## config.mk

```make
export PLATFORM = ihp-sg13g2
export DESIGN_NAME = ceff_rr_arbiter_flat
export DESIGN_NICKNAME = d
export VERILOG_FILES = /design/src/rtl/ceff_rr_arbiter_if.sv /design/src/rtl/ceff_rr_arbiter.sv /design/src/flat_wrapper.sv
export SDC_FILE = /design/constraint.sdc
export NUM_CORES = 1
export LEC_CHECK = 0
export BUFFER_PORTS_ARGS = -buffer_cell sg13g2_buf_2
export CORE_AREA = 20 20 83 86
export CTS_CLUSTER_DIAMETER = 100
export DETAILED_ROUTE_END_ITERATION = 8
export DIE_AREA = 0 0 103 106
export PLACE_DENSITY = 0.3
export REMOVE_ABC_BUFFERS = 1
export SYNTH_ARGS = -nofsm -noshare
export SYNTH_HDL_FRONTEND = slang
export SYNTH_SLANG_ARGS = --single-unit
export TNS_END_PERCENT = 30
```

## constraint.sdc

```tcl
create_clock -name clk -period 2.2 [get_ports clk]
set_clock_uncertainty 0.1 [all_clocks]
set_input_delay 0.22 -clock clk [delete_from_list [all_inputs] [get_ports clk]]
set_output_delay 0.22 -clock clk [all_outputs]
set_load 0.005 [all_outputs]
```

## src/rtl/ceff_rr_arbiter_if.sv

```systemverilog
// rtl/ceff_rr_arbiter_if.sv - handshake bundle between requesters, arbiter and consumer
//
// Purpose: groups the request/grant side and the capture/ack side of
// ceff_rr_arbiter into one interface.
// Signals:
//   req_valid_i [NREQ]       per-requester request
//   req_data_i  [NREQ*SIZE]  requester k data on [k*SIZE +: SIZE]
//   req_ready_o [NREQ]       one-hot grant
//   data_o      [SIZE]       captured data
//   src_o       [SRCW]       index of requester whose data is held
//   valid_o                  capture register holds an unacknowledged word
//   ack_i                    consumer accepts the held word
// Modports: slave = arbiter side, master = requester/consumer side.
interface ceff_rr_arbiter_if #(
  parameter int SIZE = 1,
  parameter int NREQ = 2
);
  localparam int SRCW = $clog2(NREQ);

  logic [NREQ-1:0]      req_valid_i;
  logic [NREQ*SIZE-1:0] req_data_i;
  logic [NREQ-1:0]      req_ready_o;
  logic [SIZE-1:0]      data_o;
  logic [SRCW-1:0]      src_o;
  logic                 valid_o;
  logic                 ack_i;

  modport slave (
    input  req_valid_i, req_data_i, ack_i,
    output req_ready_o, data_o, src_o, valid_o
  );

  modport master (
    output req_valid_i, req_data_i, ack_i,
    input  req_ready_o, data_o, src_o, valid_o
  );
endinterface

```

## src/rtl/ceff_rr_arbiter.sv

```systemverilog
// rtl/ceff_rr_arbiter.sv - round-robin arbiter feeding a single capture register
//
// Purpose: grants one of NREQ requesters per capture, latches its data and
// index, and holds the word until the consumer acknowledges it. A new winner
// is captured on the same edge as the ack, so ack held high gives one
// capture per cycle.
// Ports:
//   clk          rising-edge clock
//   reset        synchronous active-high reset
//   arb_if       ceff_rr_arbiter_if.slave (requests, grant, captured word, ack)
//   grant_cnt_o  16-bit saturating capture counter, present only when
//                CEFF_RR_ARBITER_STATS_EN is defined
module ceff_rr_arbiter #(
  parameter int SIZE = 1,
  parameter int NREQ = 2
) (
  input  logic                 clk,
  input  logic                 reset,
  ceff_rr_arbiter_if.slave     arb_if
`ifdef CEFF_RR_ARBITER_STATS_EN
  ,
  output logic [15:0]          grant_cnt_o
`endif
);
  localparam int SRCW = $clog2(NREQ);

  typedef enum logic {
    ST_EMPTY = 1'b0,
    ST_FULL  = 1'b1
  } state_t;

  state_t          state_q;
  logic [SIZE-1:0] data_q;
  logic [SRCW-1:0] src_q;
  logic            valid_q;
  logic [SRCW-1:0] ptr_q;

  logic            any_req;
  logic [SRCW-1:0] winner;
  logic [SIZE-1:0] winner_data;
  logic            cap_ok;
  logic            capture;
  logic [SRCW-1:0] ptr_d;
  int unsigned     scan_idx;

  // Scan from ptr_q upward with wrap; the first valid requester wins.
  always_comb begin
    any_req  = 1'b0;
    winner   = '0;
    scan_idx = 0;
    for (int i = 0; i < NREQ; i++) begin
      scan_idx = int'(ptr_q) + i;
      if (scan_idx >= NREQ) begin
        scan_idx = scan_idx - NREQ;
      end
      if (!any_req && arb_if.req_valid_i[scan_idx]) begin
        any_req = 1'b1;
        winner  = SRCW'(scan_idx);
      end
    end
  end

  assign winner_data = arb_if.req_data_i[int'(winner)*SIZE +: SIZE];

  // ack while FULL frees the register on the same edge that refills it.
  assign cap_ok  = (state_q == ST_EMPTY) | arb_if.ack_i;
  assign capture = any_req & cap_ok & ~reset;
  assign ptr_d   = (winner == SRCW'(NREQ - 1)) ? '0 : winner + SRCW'(1);

  assign arb_if.req_ready_o = capture ? (NREQ'(1) << winner) : '0;
  assign arb_if.data_o      = data_q;
  assign arb_if.src_o       = src_q;
  assign arb_if.valid_o     = valid_q;

  always_ff @(posedge clk) begin
    if (reset) begin
      state_q <= ST_EMPTY;
      data_q  <= '0;
      src_q   <= '0;
      valid_q <= 1'b0;
      ptr_q   <= '0;
    end else begin
      case (state_q)
        ST_EMPTY: begin
          if (any_req) begin
            state_q <= ST_FULL;
            valid_q <= 1'b1;
            data_q  <= winner_data;
            src_q   <= winner;
            ptr_q   <= ptr_d;
          end
        end
        ST_FULL: begin
          if (arb_if.ack_i) begin
            if (any_req) begin
              data_q <= winner_data;
              src_q  <= winner;
              ptr_q  <= ptr_d;
            end else begin
              state_q <= ST_EMPTY;
              valid_q <= 1'b0;
            end
          end
        end
        default: begin
          state_q <= ST_EMPTY;
          valid_q <= 1'b0;
        end
      endcase
    end
  end

`ifdef CEFF_RR_ARBITER_STATS_EN
  logic [15:0] grant_cnt_q;

  always_ff @(posedge clk) begin
    if (reset) begin
      grant_cnt_q <= '0;
    end else if (capture && (grant_cnt_q != 16'hFFFF)) begin
      grant_cnt_q <= grant_cnt_q + 16'd1;
    end
  end

  assign grant_cnt_o = grant_cnt_q;
`endif
endmodule

```

## src/flat_wrapper.sv

```systemverilog
// flat-port wrapper written by rule: the top's interface ports become plain ports
module ceff_rr_arbiter_flat 
#(
  parameter int SIZE = 1,
  parameter int NREQ = 2
)
  (clk, reset, arb_if_req_valid_i, arb_if_req_data_i, arb_if_ack_i, arb_if_req_ready_o, arb_if_data_o, arb_if_src_o, arb_if_valid_o);
  ceff_rr_arbiter_if #(.SIZE(SIZE), .NREQ(NREQ)) arb_if_i ();
  input  logic clk;
  input  logic reset;
  input wire logic [$bits(arb_if_i.req_valid_i)-1:0] arb_if_req_valid_i;
  input wire logic [$bits(arb_if_i.req_data_i)-1:0] arb_if_req_data_i;
  input wire logic [$bits(arb_if_i.ack_i)-1:0] arb_if_ack_i;
  output wire logic [$bits(arb_if_i.req_ready_o)-1:0] arb_if_req_ready_o;
  output wire logic [$bits(arb_if_i.data_o)-1:0] arb_if_data_o;
  output wire logic [$bits(arb_if_i.src_o)-1:0] arb_if_src_o;
  output wire logic [$bits(arb_if_i.valid_o)-1:0] arb_if_valid_o;
  assign arb_if_i.req_valid_i = arb_if_req_valid_i;
  assign arb_if_i.req_data_i = arb_if_req_data_i;
  assign arb_if_i.ack_i = arb_if_ack_i;
  assign arb_if_req_ready_o = arb_if_i.req_ready_o;
  assign arb_if_data_o = arb_if_i.data_o;
  assign arb_if_src_o = arb_if_i.src_o;
  assign arb_if_valid_o = arb_if_i.valid_o;
  ceff_rr_arbiter #(.SIZE(SIZE), .NREQ(NREQ)) u_core (.clk(clk), .reset(reset), .arb_if(arb_if_i));
endmodule
```

## Yosys cells after proc, flatten, opt, wreduce, memory -nomap -nowiden

Cells that the tools add are included.

- Flip-flop bits (word level): 5
- Input bits: 7
- Output and inout port bits: 5
- Logic and storage cells: 54

- Add/subtract/negate cells: 4
- $lt $le $gt $ge: 4
- Equality and inequality tests: 3
- Shift operators: 2
- Muxes and demuxes: 28
- Bitwise logic cells: 5
- Reduce and logical (&&, ||, !) cells: 3

Operators with widths:

| operator | count |
|---|---|
| < comparator 32 x 2 -> 1 bit (second input constant) | 2 |
| 2-to-1 mux 32 bit | 2 |
| greater-or-equal comparator 32 x 2 -> 1 bit (second input constant) | 1 |
| subtractor 32 x 2 -> 32 bit (second input constant) | 1 |
| 2-to-1 mux 1 bit | 20 |
| one-hot mux 1 bit (2 select lines) | 5 |
| != test 2 bit (second input constant) | 2 |
| AND reduction 3 bit | 1 |
| subtractor 1 x 2 -> 3 bit (second input constant) | 1 |
| adder 1 x 1 -> 2 bit (second input constant) | 1 |
| bitwise AND 1 bit | 2 |
| greater-or-equal comparator 1 x 2 -> 1 bit (second input constant) | 1 |
| 2-to-1 mux 2 bit | 1 |
| != test 2 x 1 -> 1 bit (second input constant) | 1 |
| inverter 1 bit | 2 |
| indexed part select 2 x 2 -> 1 bit | 1 |
| << shifter 1 x 1 -> 2 bit (first input constant) | 1 |
| adder 1 bit (second input constant) | 1 |
| logical AND 1 bit | 1 |
| logical NOT 1 bit | 1 |
| OR 1 bit | 1 |

## Longest topological paths before layout

Gate-level depths: netlist of run 1.

- Depth after elaboration: 13
- Depth in mapped cells: 4
- Depth with buffers taken out: 4

## Worst setup path before layout of run 1

OpenSTA, ideal clock, no wires.

- Kind: input port to output port
- From: input port arb_if_ack_i
- To: output port arb_if_req_ready_o[0]
- Arrival: 496 ps
- Required time: 1880 ps
- Slack: 1384 ps
- Stages on the path: 3
- Buffers on the path: 0
- Cells stage by stage: nand2b_2 -> nand2_1 -> nor3_1

- Longest elaborated chain between the ends: 4

RTL lines:

| item | RTL line | RTL |
|---|---|---|
| start: declaration | flat_wrapper.sv:13 | `input wire logic [$bits(arb_if_i.ack_i)-1:0] arb_if_ack_i;` |
| OR 1 bit | ceff_rr_arbiter.sv:66 | `assign cap_ok = (state_q == ST_EMPTY) \| arb_if.ack_i;` |
| bitwise AND 1 bit (2 in series) | ceff_rr_arbiter.sv:67 | `assign capture = any_req & cap_ok & ~reset;` |
| 2-to-1 mux 2 bit | ceff_rr_arbiter.sv:70 | `assign arb_if.req_ready_o = capture ? (NREQ'(1) << winner) : '0;` |
| end: declaration | flat_wrapper.sv:14 | `output wire logic [$bits(arb_if_i.req_ready_o)-1:0] arb_if_req_ready_o;` |

Every way passes these cells.

## Worst setup path in the final report of run 1

- From: register u_core.state_q
- To: output port arb_if_req_ready_o[0]

- Longest elaborated chain between the ends: 5

RTL lines:

| item | RTL line | RTL |
|---|---|---|
| start: declaration | ceff_rr_arbiter.sv:32 | `state_t state_q;` |
| start signal: assignment | ceff_rr_arbiter.sv:77 | `state_q <= ST_EMPTY;` |
| start signal: assignment | ceff_rr_arbiter.sv:86 | `state_q <= ST_FULL;` |
| start signal: assignment | ceff_rr_arbiter.sv:100 | `state_q <= ST_EMPTY;` |
| inverter 1 bit | ceff_rr_arbiter.sv:66 |  |
| OR 1 bit | ceff_rr_arbiter.sv:66 |  |
| bitwise AND 1 bit (2 in series) | ceff_rr_arbiter.sv:67 |  |
| 2-to-1 mux 2 bit | ceff_rr_arbiter.sv:70 |  |

Every way passes these cells.

==> results of run 1 <==
[cell type report]
type	count	share of cell area (%)
flip-flops and latches	5	38.57
multi-input cells	24	34.00
repair buffers	11	15.71
tie cells	5	5.714
clock buffers	3	4.286
clock inverters	1	0.8571
inverters	1	0.8571
[cell usage in the layout (no fill, tap or decap)]
cell      netlist  final
a21oi_1         5      5
nand3_1         1      1
and3_1          1      1
a22oi_1         1      1
nor3_1          2      2
tiehi           1      5
nor2b_1         1      1
o21ai_1         1      1
nand2b_2        1      1
and2_1          2      2
buf_2           0     14
inv_1           1      2
nand4_1         1      1
nor2_1          5      5
dfrbpq_1        5      5
nand2_1         3      3
[metal layers]
| layer | global-route usage [%] | routed length [um] | vias to the layer above |
|---|---|---|---|
| Metal5 | 0 | 0 | - |
| Metal2 | 3.356 | 472 | 113 |
| Metal3 | 3.028 | 623 | 0 |
| Metal1 | - | - | 142 |
| Metal4 | 0 | 0 | 0 |
[critical path: stages, from the launching register on]
cell	delay (ns)
dfrbpq_1	0.19
nand2b_2	0.07
nand2_1	0.09
nor3_1	0.12
buf_2	0.10
[sequential cells by signal, indices dropped and copies added (netlist names)]
name                   cells
u_core.state_q             1
u_core.arb_if.src_o        1
u_core.arb_if.data_o       1
u_core.arb_if.valid_o      1
u_core.ptr_q               1
[power groups by stage]
stage	logic (mW)	clock network [mW]	registers, mW
6_report	0.0237	0.0526	0.132
5_1_grt	0.0272	0.0597	0.133
4_1_cts	0.0243	0.0551	0.132
3_5_place_dp	0.0241	0	0.134
3_3_place_gp	0.0250	0	0.134
2_1_floorplan	0.0115	0	0.134
[final timing paths]
check	start	endpoint	slack, ns	depth (start not counted)
max	u_core.state_q	arb_if_req_ready_o[0]	1.17	4
min	reset	u_core.state_q	0.14	2
max reg2reg	u_core.state_q	u_core.arb_if.data_o	1.39	4
min reg2reg	u_core.arb_if.src_o	u_core.arb_if.src_o	0.20	2
[cell families (layout without fill, tap and decap cells)]
family | after synthesis | count (layout)
simple gates | 17 | 17
buf+inv | 1 | 16
flops | 5 | 5
compound gates | 7 | 7
other cells | 1 | 5
==> results.toml, run 1 <==
[run_status]
status = "completed"

[clock_tree]
cts.sinks = 5
clockBufferDepth = 2
clk_latency_ns = 0.14
cts_tree = "built"
cts_setup_buffers = 0
cts_resized = 0
cts_root_buf = "buf_2"
postCtsHoldBufs = 0
htreeDepth = 1
numCtsBuffers = 3
path_clk_slew_ns = 0.04

[synth]
ys_warn_count = 1
syn_inst = 31
synth_xor_area_share_pct = 0
ys_types = 15
synthTopCellsByArea = "dfrbpq_1 52%, a21oi_1 9.6%, nor2_1 7.7%"
synthMuxAreaShare_pct = 0
synth_top_area_share_pct = 51.73
synthTopCellsByCount = "5 x a21oi_1, 5 x dfrbpq_1, 5 x nor2_1, 3 x nand2_1"
ys_ff_latch = 5
synth-simple-area-share_pct = 31.80
synth_ff_type = "dfrbpq_1"
synth_area_per_cell_sq_um = 15.28
synth-compound-area-share_pct = 13.79
netlist.top_cell.by_area = "dfrbpq_1"
seq_area_frac_synth_pct = 51.73
synth.cell_area_sq_um = 473.6
synth_comb_area_leader = "simple AND/OR/NAND/NOR gates"

[timing]
min_period_ns = 1.034
fmax_ghz = 0.9674
rsz0062_at_grt = "no"
setup_ws_ns = 1.166
setup_violations = 0
finalSetupTns_ns = 0
hold_ws_ns = 0.1442
max-slew-margin-rel_pct = 95.25
tightest_slew_ns = 0.1191
hold_viol_final = 0
slew_violations = 0
drv_fanout = 0
fin_crit_sh_pct = 46.98

[cells_and_area]
multi_input_area_sq_um = 215.9
antennaDiodeCount = 0
seqCellArea_sq_um = 244.9
fin_cells = 50
fill_cells = 291
syn2layout_area_growth_pct = 34.10
finalInstanceArea_sq_um = 635.0
drive_gt1_share_pct = 30.00
finalNetCount = 58
fin_util_pct = 16.83

[global_route]
grt_pass1_wl_um = 1670
first_global_vias = 269
grt.total_usage_pct = 1.589
grt_max_degree = 8
grt-ovfl-total = 0
grt_antenna_before_repair = 0

[worst_setup_path]
cp.required_ns = 1.88
crit_type = "register to output port"
critPathLaunchType = "register"
worstSetupEndpointType = "output port"
crit_path_max_fanout = 7
critPathArrivalTime_ns = 0.71

[power_and_ir_drop]
p_per_area_nw_per_um2 = 328.6
combPwrFrac_pct = 11.3
p_int_mw = 0.1696
power_mw = 0.2087
pwr-share-clk_pct = 25.2
p_switching_mw = 0.03883
leakage_nw = 195.2
ir_drop_uv = 759.8
p_sw_share_pct = 18.61
seqPwrFrac_pct = 63.4

[place]
pre_cts_ws_ns = 1.178
placed_cell_area_sq_um = 602.4
numPlacedInstances = 46
dp_hpwl_um = 910.9
portBuffers = 11
place_congestion = 0.4801

[routing]
route.detailed.drc = 0
routedWlPerCell_um = 21.92
routed_via_density = 5.100
vias = 255
drt_iter0_markers = 10
drt-total-wl_um = 1096
ant_nets = 0
dr.pass1.iters = 3

[die]
dieArea_sq_um = 10920
rows = 16
core_area_sq_um = 3774
io_pins = 12
dieHeight_um = 106
tap_cells = 0
die_w_um = 103
initial_core_util_pct = 12.55

[min_path]
hp-class = "primary input to register"

[run]
drv_cap = 0
Note: power is estimated with default switching activity, not from simulation.
==> inputs of run 2 (changes only) <==
Clock period 2.2 ns to 0.9 ns, I/O delays scaled along.
==> results.toml, run 2 (same netlist as run 1, synthesis figures left out) <==
[run_status]
status = "completed"

[min_path]
min-delay-start = "reset"
min_path_cells = 2
hp-class = "primary input to register"
hold_end = "u_core.arb_if.src_o"

[worst_setup_path]
cp.required_ns = 0.71
crit_path_max_fanout = 2
crit_type = "register to output port"
r2r_cells = 5
critPathLaunchType = "register"
worstSetupEndpointType = "output port"
worstReg2RegStart = "u_core.state_q"
reg2reg_slack_ns = 0.08
rr_endpoint = "u_core.arb_if.data_o"
critPathArrivalTime_ns = 0.66

[clock_tree]
path_clk_slew_ns = 0.04
clockBufferDepth = 2
cts_tree = "built"
htreeDepth = 1
clk_latency_ns = 0.14
cts_root_buf = "buf_2"
cts.sinks = 5
numCtsBuffers = 3

[cells_and_area]
drive_gt1_share_pct = 37.74
mostFrequentLayoutCell = "buf_2"
finalNetCount = 61
syn2layout_area_growth_pct = 41.38
fin_cells = 53
fin_util_pct = 17.74
final_cell_mix = "14 x buf_2, 5 x nor2_1, 5 x a21oi_1, 5 x tiehi"
antennaDiodeCount = 0
finalInstanceArea_sq_um = 669.5

[global_route]
grt_pass1_wl_um = 1742
first_global_vias = 294
grt_max_degree = 8
grt.total_usage_pct = 1.628
grt_antenna_before_repair = 0
grt-ovfl-total = 0

[routing]
route.detailed.drc = 0
drt-total-wl_um = 1164
vias = 249
wl_metal2_um = 536
highest_layer = "Metal3"
dr_wl_metal4_um = 0
drt_iter0_markers = 5
ant_nets = 0
wl_metal3_um = 627
routedWlPerCell_um = 21.96
dr.pass1.iters = 2
routed_via_density = 4.698

[power_and_ir_drop]
power_mw = 0.5164
combPwrFrac_pct = 12.2
p_int_mw = 0.4203
seqPwrFrac_pct = 63.2
p_sw_share_pct = 18.58
pwr-share-clk_pct = 24.6
ir_drop_uv = 2300
leakage_nw = 194.7
p_switching_mw = 0.09597
p_per_area_nw_per_um2 = 771.4

[run]
drv_cap = 0

[die]
die_w_um = 103
dieHeight_um = 106
initial_core_util_pct = 12.55
core_area_sq_um = 3774
rows = 16
tap_cells = 0
io_pins = 12
dieArea_sq_um = 10920

[place]
portBuffers = 11
numPlacedInstances = 46
placed_cell_area_sq_um = 602.4
pre_cts_ws_ns = 0.1061
place_congestion = 0.4902
dp_hpwl_um = 930.2

[timing]
setup_ws_ns = 0.04599
rsz0062_at_grt = "yes"
finalSetupTns_ns = 0
fmax_ghz = 1.171
min_period_ns = 0.8540
slew_violations = 0
tightest_slew_ns = 0.1190
max-slew-margin-rel_pct = 95.26
drv_fanout = 0
hold_ws_ns = 0.01637
setup_violations = 0
hold_viol_final = 0
fin_crit_sh_pct = 94.89
-- run 2: per-layer routing --
metal	GRT usage, %	vias to the layer above
Metal2	3.448	100
Metal1	-	149
Metal5	0	-
Metal3	3.094	0
Metal4	0	0
-- run 2: power by group through the flow --
stage / registers (mW) / logic, mW / clock network (mW)
finish: 0.327 / 0.0630 / 0.127
global route: 0.328 / 0.0716 / 0.143
CTS: 0.324 / 0.0620 / 0.133
detailed placement: 0.327 / 0.0591 / 0
global placement: 0.328 / 0.0598 / 0
floorplan: 0.326 / 0.0281 / 0
-- run 2: timing repair --
item | 4_1_cts | 5_1_grt
setup endpoints to repair | 2 | 3
setup buffers | 2 | 1
gates resized for setup | 1 | 4
hold buffers | 0 | 0
pin swaps | 1 | 1
-- run 2: layout make-up --
class                   instances  area, sq um
fillers                       284         3104
inverters                       1        7.258
flip-flops and latches          5        248.6
clock buffers                   3        27.22
tie cells                       5        36.29
clock inverters                 1        5.443
multi-input cells              24        223.2
repair buffers                 14        121.6
-- run 2: worst max-delay path by stage --
stage | slack (ns) | startpoint | cells after the start | to
6_report | 0.05 | u_core.ptr_q | 4 | arb_if_req_ready_o[0]
2_1_floorplan | 0.18 | u_core.state_q | 4 | u_core.arb_if.data_o
3_3_place_gp | 0.12 | arb_if_ack_i | 5 | u_core.arb_if.data_o
3_5_place_dp | 0.11 | arb_if_ack_i | 5 | u_core.arb_if.data_o
5_1_grt | -0.02 | u_core.ptr_q | 5 | arb_if_req_ready_o[1]
4_1_cts | 0.0003 | u_core.ptr_q | 5 | arb_if_req_ready_o[1]
-- run 2: worst max-delay path: stages, from the launching register on --
cell	delay, ns
dfrbpq_2	0.19
buf_1	0.06
and2_1	0.08
nor3_1	0.09
buf_2	0.10
==> inputs of run 3 (changes only) <==
Clock period 0.9 ns to 0.8 ns, I/O delays scaled along.
==> results.toml, run 3 (same netlist as run 1, synthesis figures left out) <==
[timing]
fin_crit_sh_pct = 108.5
setup_violations = 4
drv_fanout = 0
min_period_ns = 0.8682
finalSetupTns_ns = -0.1169
fmax_ghz = 1.152
slew_violations = 0
hold_viol_final = 0
setup_ws_ns = -0.06823
tightest_slew_ns = 0.1212
max-slew-margin-rel_pct = 95.17
rsz0062_at_grt = "yes"

[die]
dieHeight_um = 106
initial_core_util_pct = 12.55
tap_cells = 0
core_area_sq_um = 3774
die_w_um = 103
io_pins = 12
rows = 16
dieArea_sq_um = 10920

[power_and_ir_drop]
power_mw = 0.6001
p_switching_mw = 0.1180
p_sw_share_pct = 19.67
p_per_area_nw_per_um2 = 810.6
ir_drop_uv = 2501
combPwrFrac_pct = 14.2
leakage_nw = 188.0
pwr-share-clk_pct = 24.6
seqPwrFrac_pct = 61.2
p_int_mw = 0.4818

[clock_tree]
htreeDepth = 1
cts.sinks = 5
cts_tree = "built"
clk_latency_ns = 0.14
path_clk_slew_ns = 0.04
postCtsHoldBufs = 0
numCtsBuffers = 3
cts_root_buf = "buf_2"
clockBufferDepth = 2

[place]
place_congestion = 0.4914
pre_cts_ws_ns = 0.02081
portBuffers = 11

[worst_setup_path]
cp_cell_sequence = "inv_4, nand2_2, nand3_1, nor2_1, buf_2"
crit_type = "register to output port"
crit_family = "simple AND/OR/NAND/NOR gates"
slowest_stage = "dfrbpq_2"
cp.required_ns = 0.62
crit_cells = 5
crit_path_max_fanout = 2
worstSetupEndpointType = "output port"
critPathMaxStageDelay_ns = 0.20
r2r_cells = 6
critPathLaunchType = "register"
critPathArrivalTime_ns = 0.69
path_buf_inv = 2

[routing]
dr_wl_metal4_um = 0
routed_via_density = 4.550
dr.pass1.iters = 2
routedWlPerCell_um = 20.47
drt_iter0_markers = 12
wl_metal3_um = 638
drt-total-wl_um = 1228
route.detailed.drc = 0
ant_nets = 0
wl_metal2_um = 590
vias = 273

[min_path]
min_path_cells = 2
hp-class = "primary input to register"

[global_route]
grt.total_usage_pct = 1.821
grt_antenna_before_repair = 0
grt_pass1_wl_um = 1944
first_global_vias = 304
grt-ovfl-total = 0
grt_max_degree = 8

[run]
drv_cap = 0

[cells_and_area]
multi_input_area_sq_um = 237.7
drive_gt1_share_pct = 40.00
finalNetCount = 68
mostFrequentLayoutCell = "buf_2"
fill_cells = 296
antennaDiodeCount = 0
fin_util_pct = 19.62
syn2layout_area_growth_pct = 56.32
final_cell_mix = "15 x buf_2, 9 x buf_1, 5 x nor2_1, 5 x tiehi, 4 x a21oi_1"
seqCellArea_sq_um = 248.6

[run_status]
violations = "negative setup slack"
status = "finished, violations left"
run 3: cell types whose count changed in the layout (fill, tap and decap cells not counted):
cell,change
and2_2,+1
a21oi_1,-1
and2_1,-1
nor3_2,+1
nor3_1,-1
inv_4,+1
a21oi_2,+1
inv_2,-1
buf_2,+1
buf_1,+6
run 3: layout make-up:
type,instances,area share [%]
flip-flops and latches,5,33.58
clock inverters,1,0.7353
multi-input cells,24,32.11
tie cells,5,4.902
clock buffers,3,3.676
inverters,1,1.471
repair buffers,21,23.53
run 3: stage by stage:
stage	hold slack (ns)	area, sq um	std cells
6_report	0.01632	740.3	60
5_1_grt	0.01906	740.3	60
4_1_cts	0.007106	718.5	60
3_5_place_dp	0.1668	602.4	46
3_3_place_gp	0.1717	602.4	46
2_1_floorplan	0.03272	502.6	35
run 3: worst paths after layout:
| kind | endpoint | startpoint | slack, ns |
|---|---|---|---|
| max | arb_if_req_ready_o[1] | u_core.ptr_q | -0.07 |
| max reg2reg | u_core.arb_if.src_o | u_core.ptr_q | -0.01 |
| min reg2reg | u_core.arb_if.src_o | u_core.arb_if.src_o | 0.21 |
| min | u_core.arb_if.src_o | reset | 0.02 |
run 3: layer usage:
metal / up-vias / part of all wire, % / global-route usage (%)
Metal4: 0 / 0 / 0
Metal2: 110 / 48 / 3.862
Metal1: 163 / - / -
Metal3: 0 / 52 / 3.456
Metal5: - / 0 / 0
run 3: power by group through the flow:
stage / sequential (mW) / clock (mW) / combinational, mW
floorplan: 0.367 / 0 / 0.0316
global placement: 0.368 / 0 / 0.0677
detailed placement: 0.368 / 0 / 0.0658
CTS: 0.365 / 0.156 / 0.0815
global route: 0.369 / 0.166 / 0.0979
finish: 0.367 / 0.148 / 0.0851
run 3: worst reg2reg max path: stages (launching register included):
cell and delay, ns:
dfrbpq_2 0.20, inv_4 0.03, nand2_2 0.03, nand3_1 0.12
buf_1 0.09, buf_2 0.07, a21oi_2 0.05
run 3: timing repair:
| action | CTS | global route |
|---|---|---|
| setup endpoints to repair | 3 | 5 |
| resized for setup | 4 | 6 |
| setup buffers | 10 | 1 |
| pin swaps | 3 | 2 |
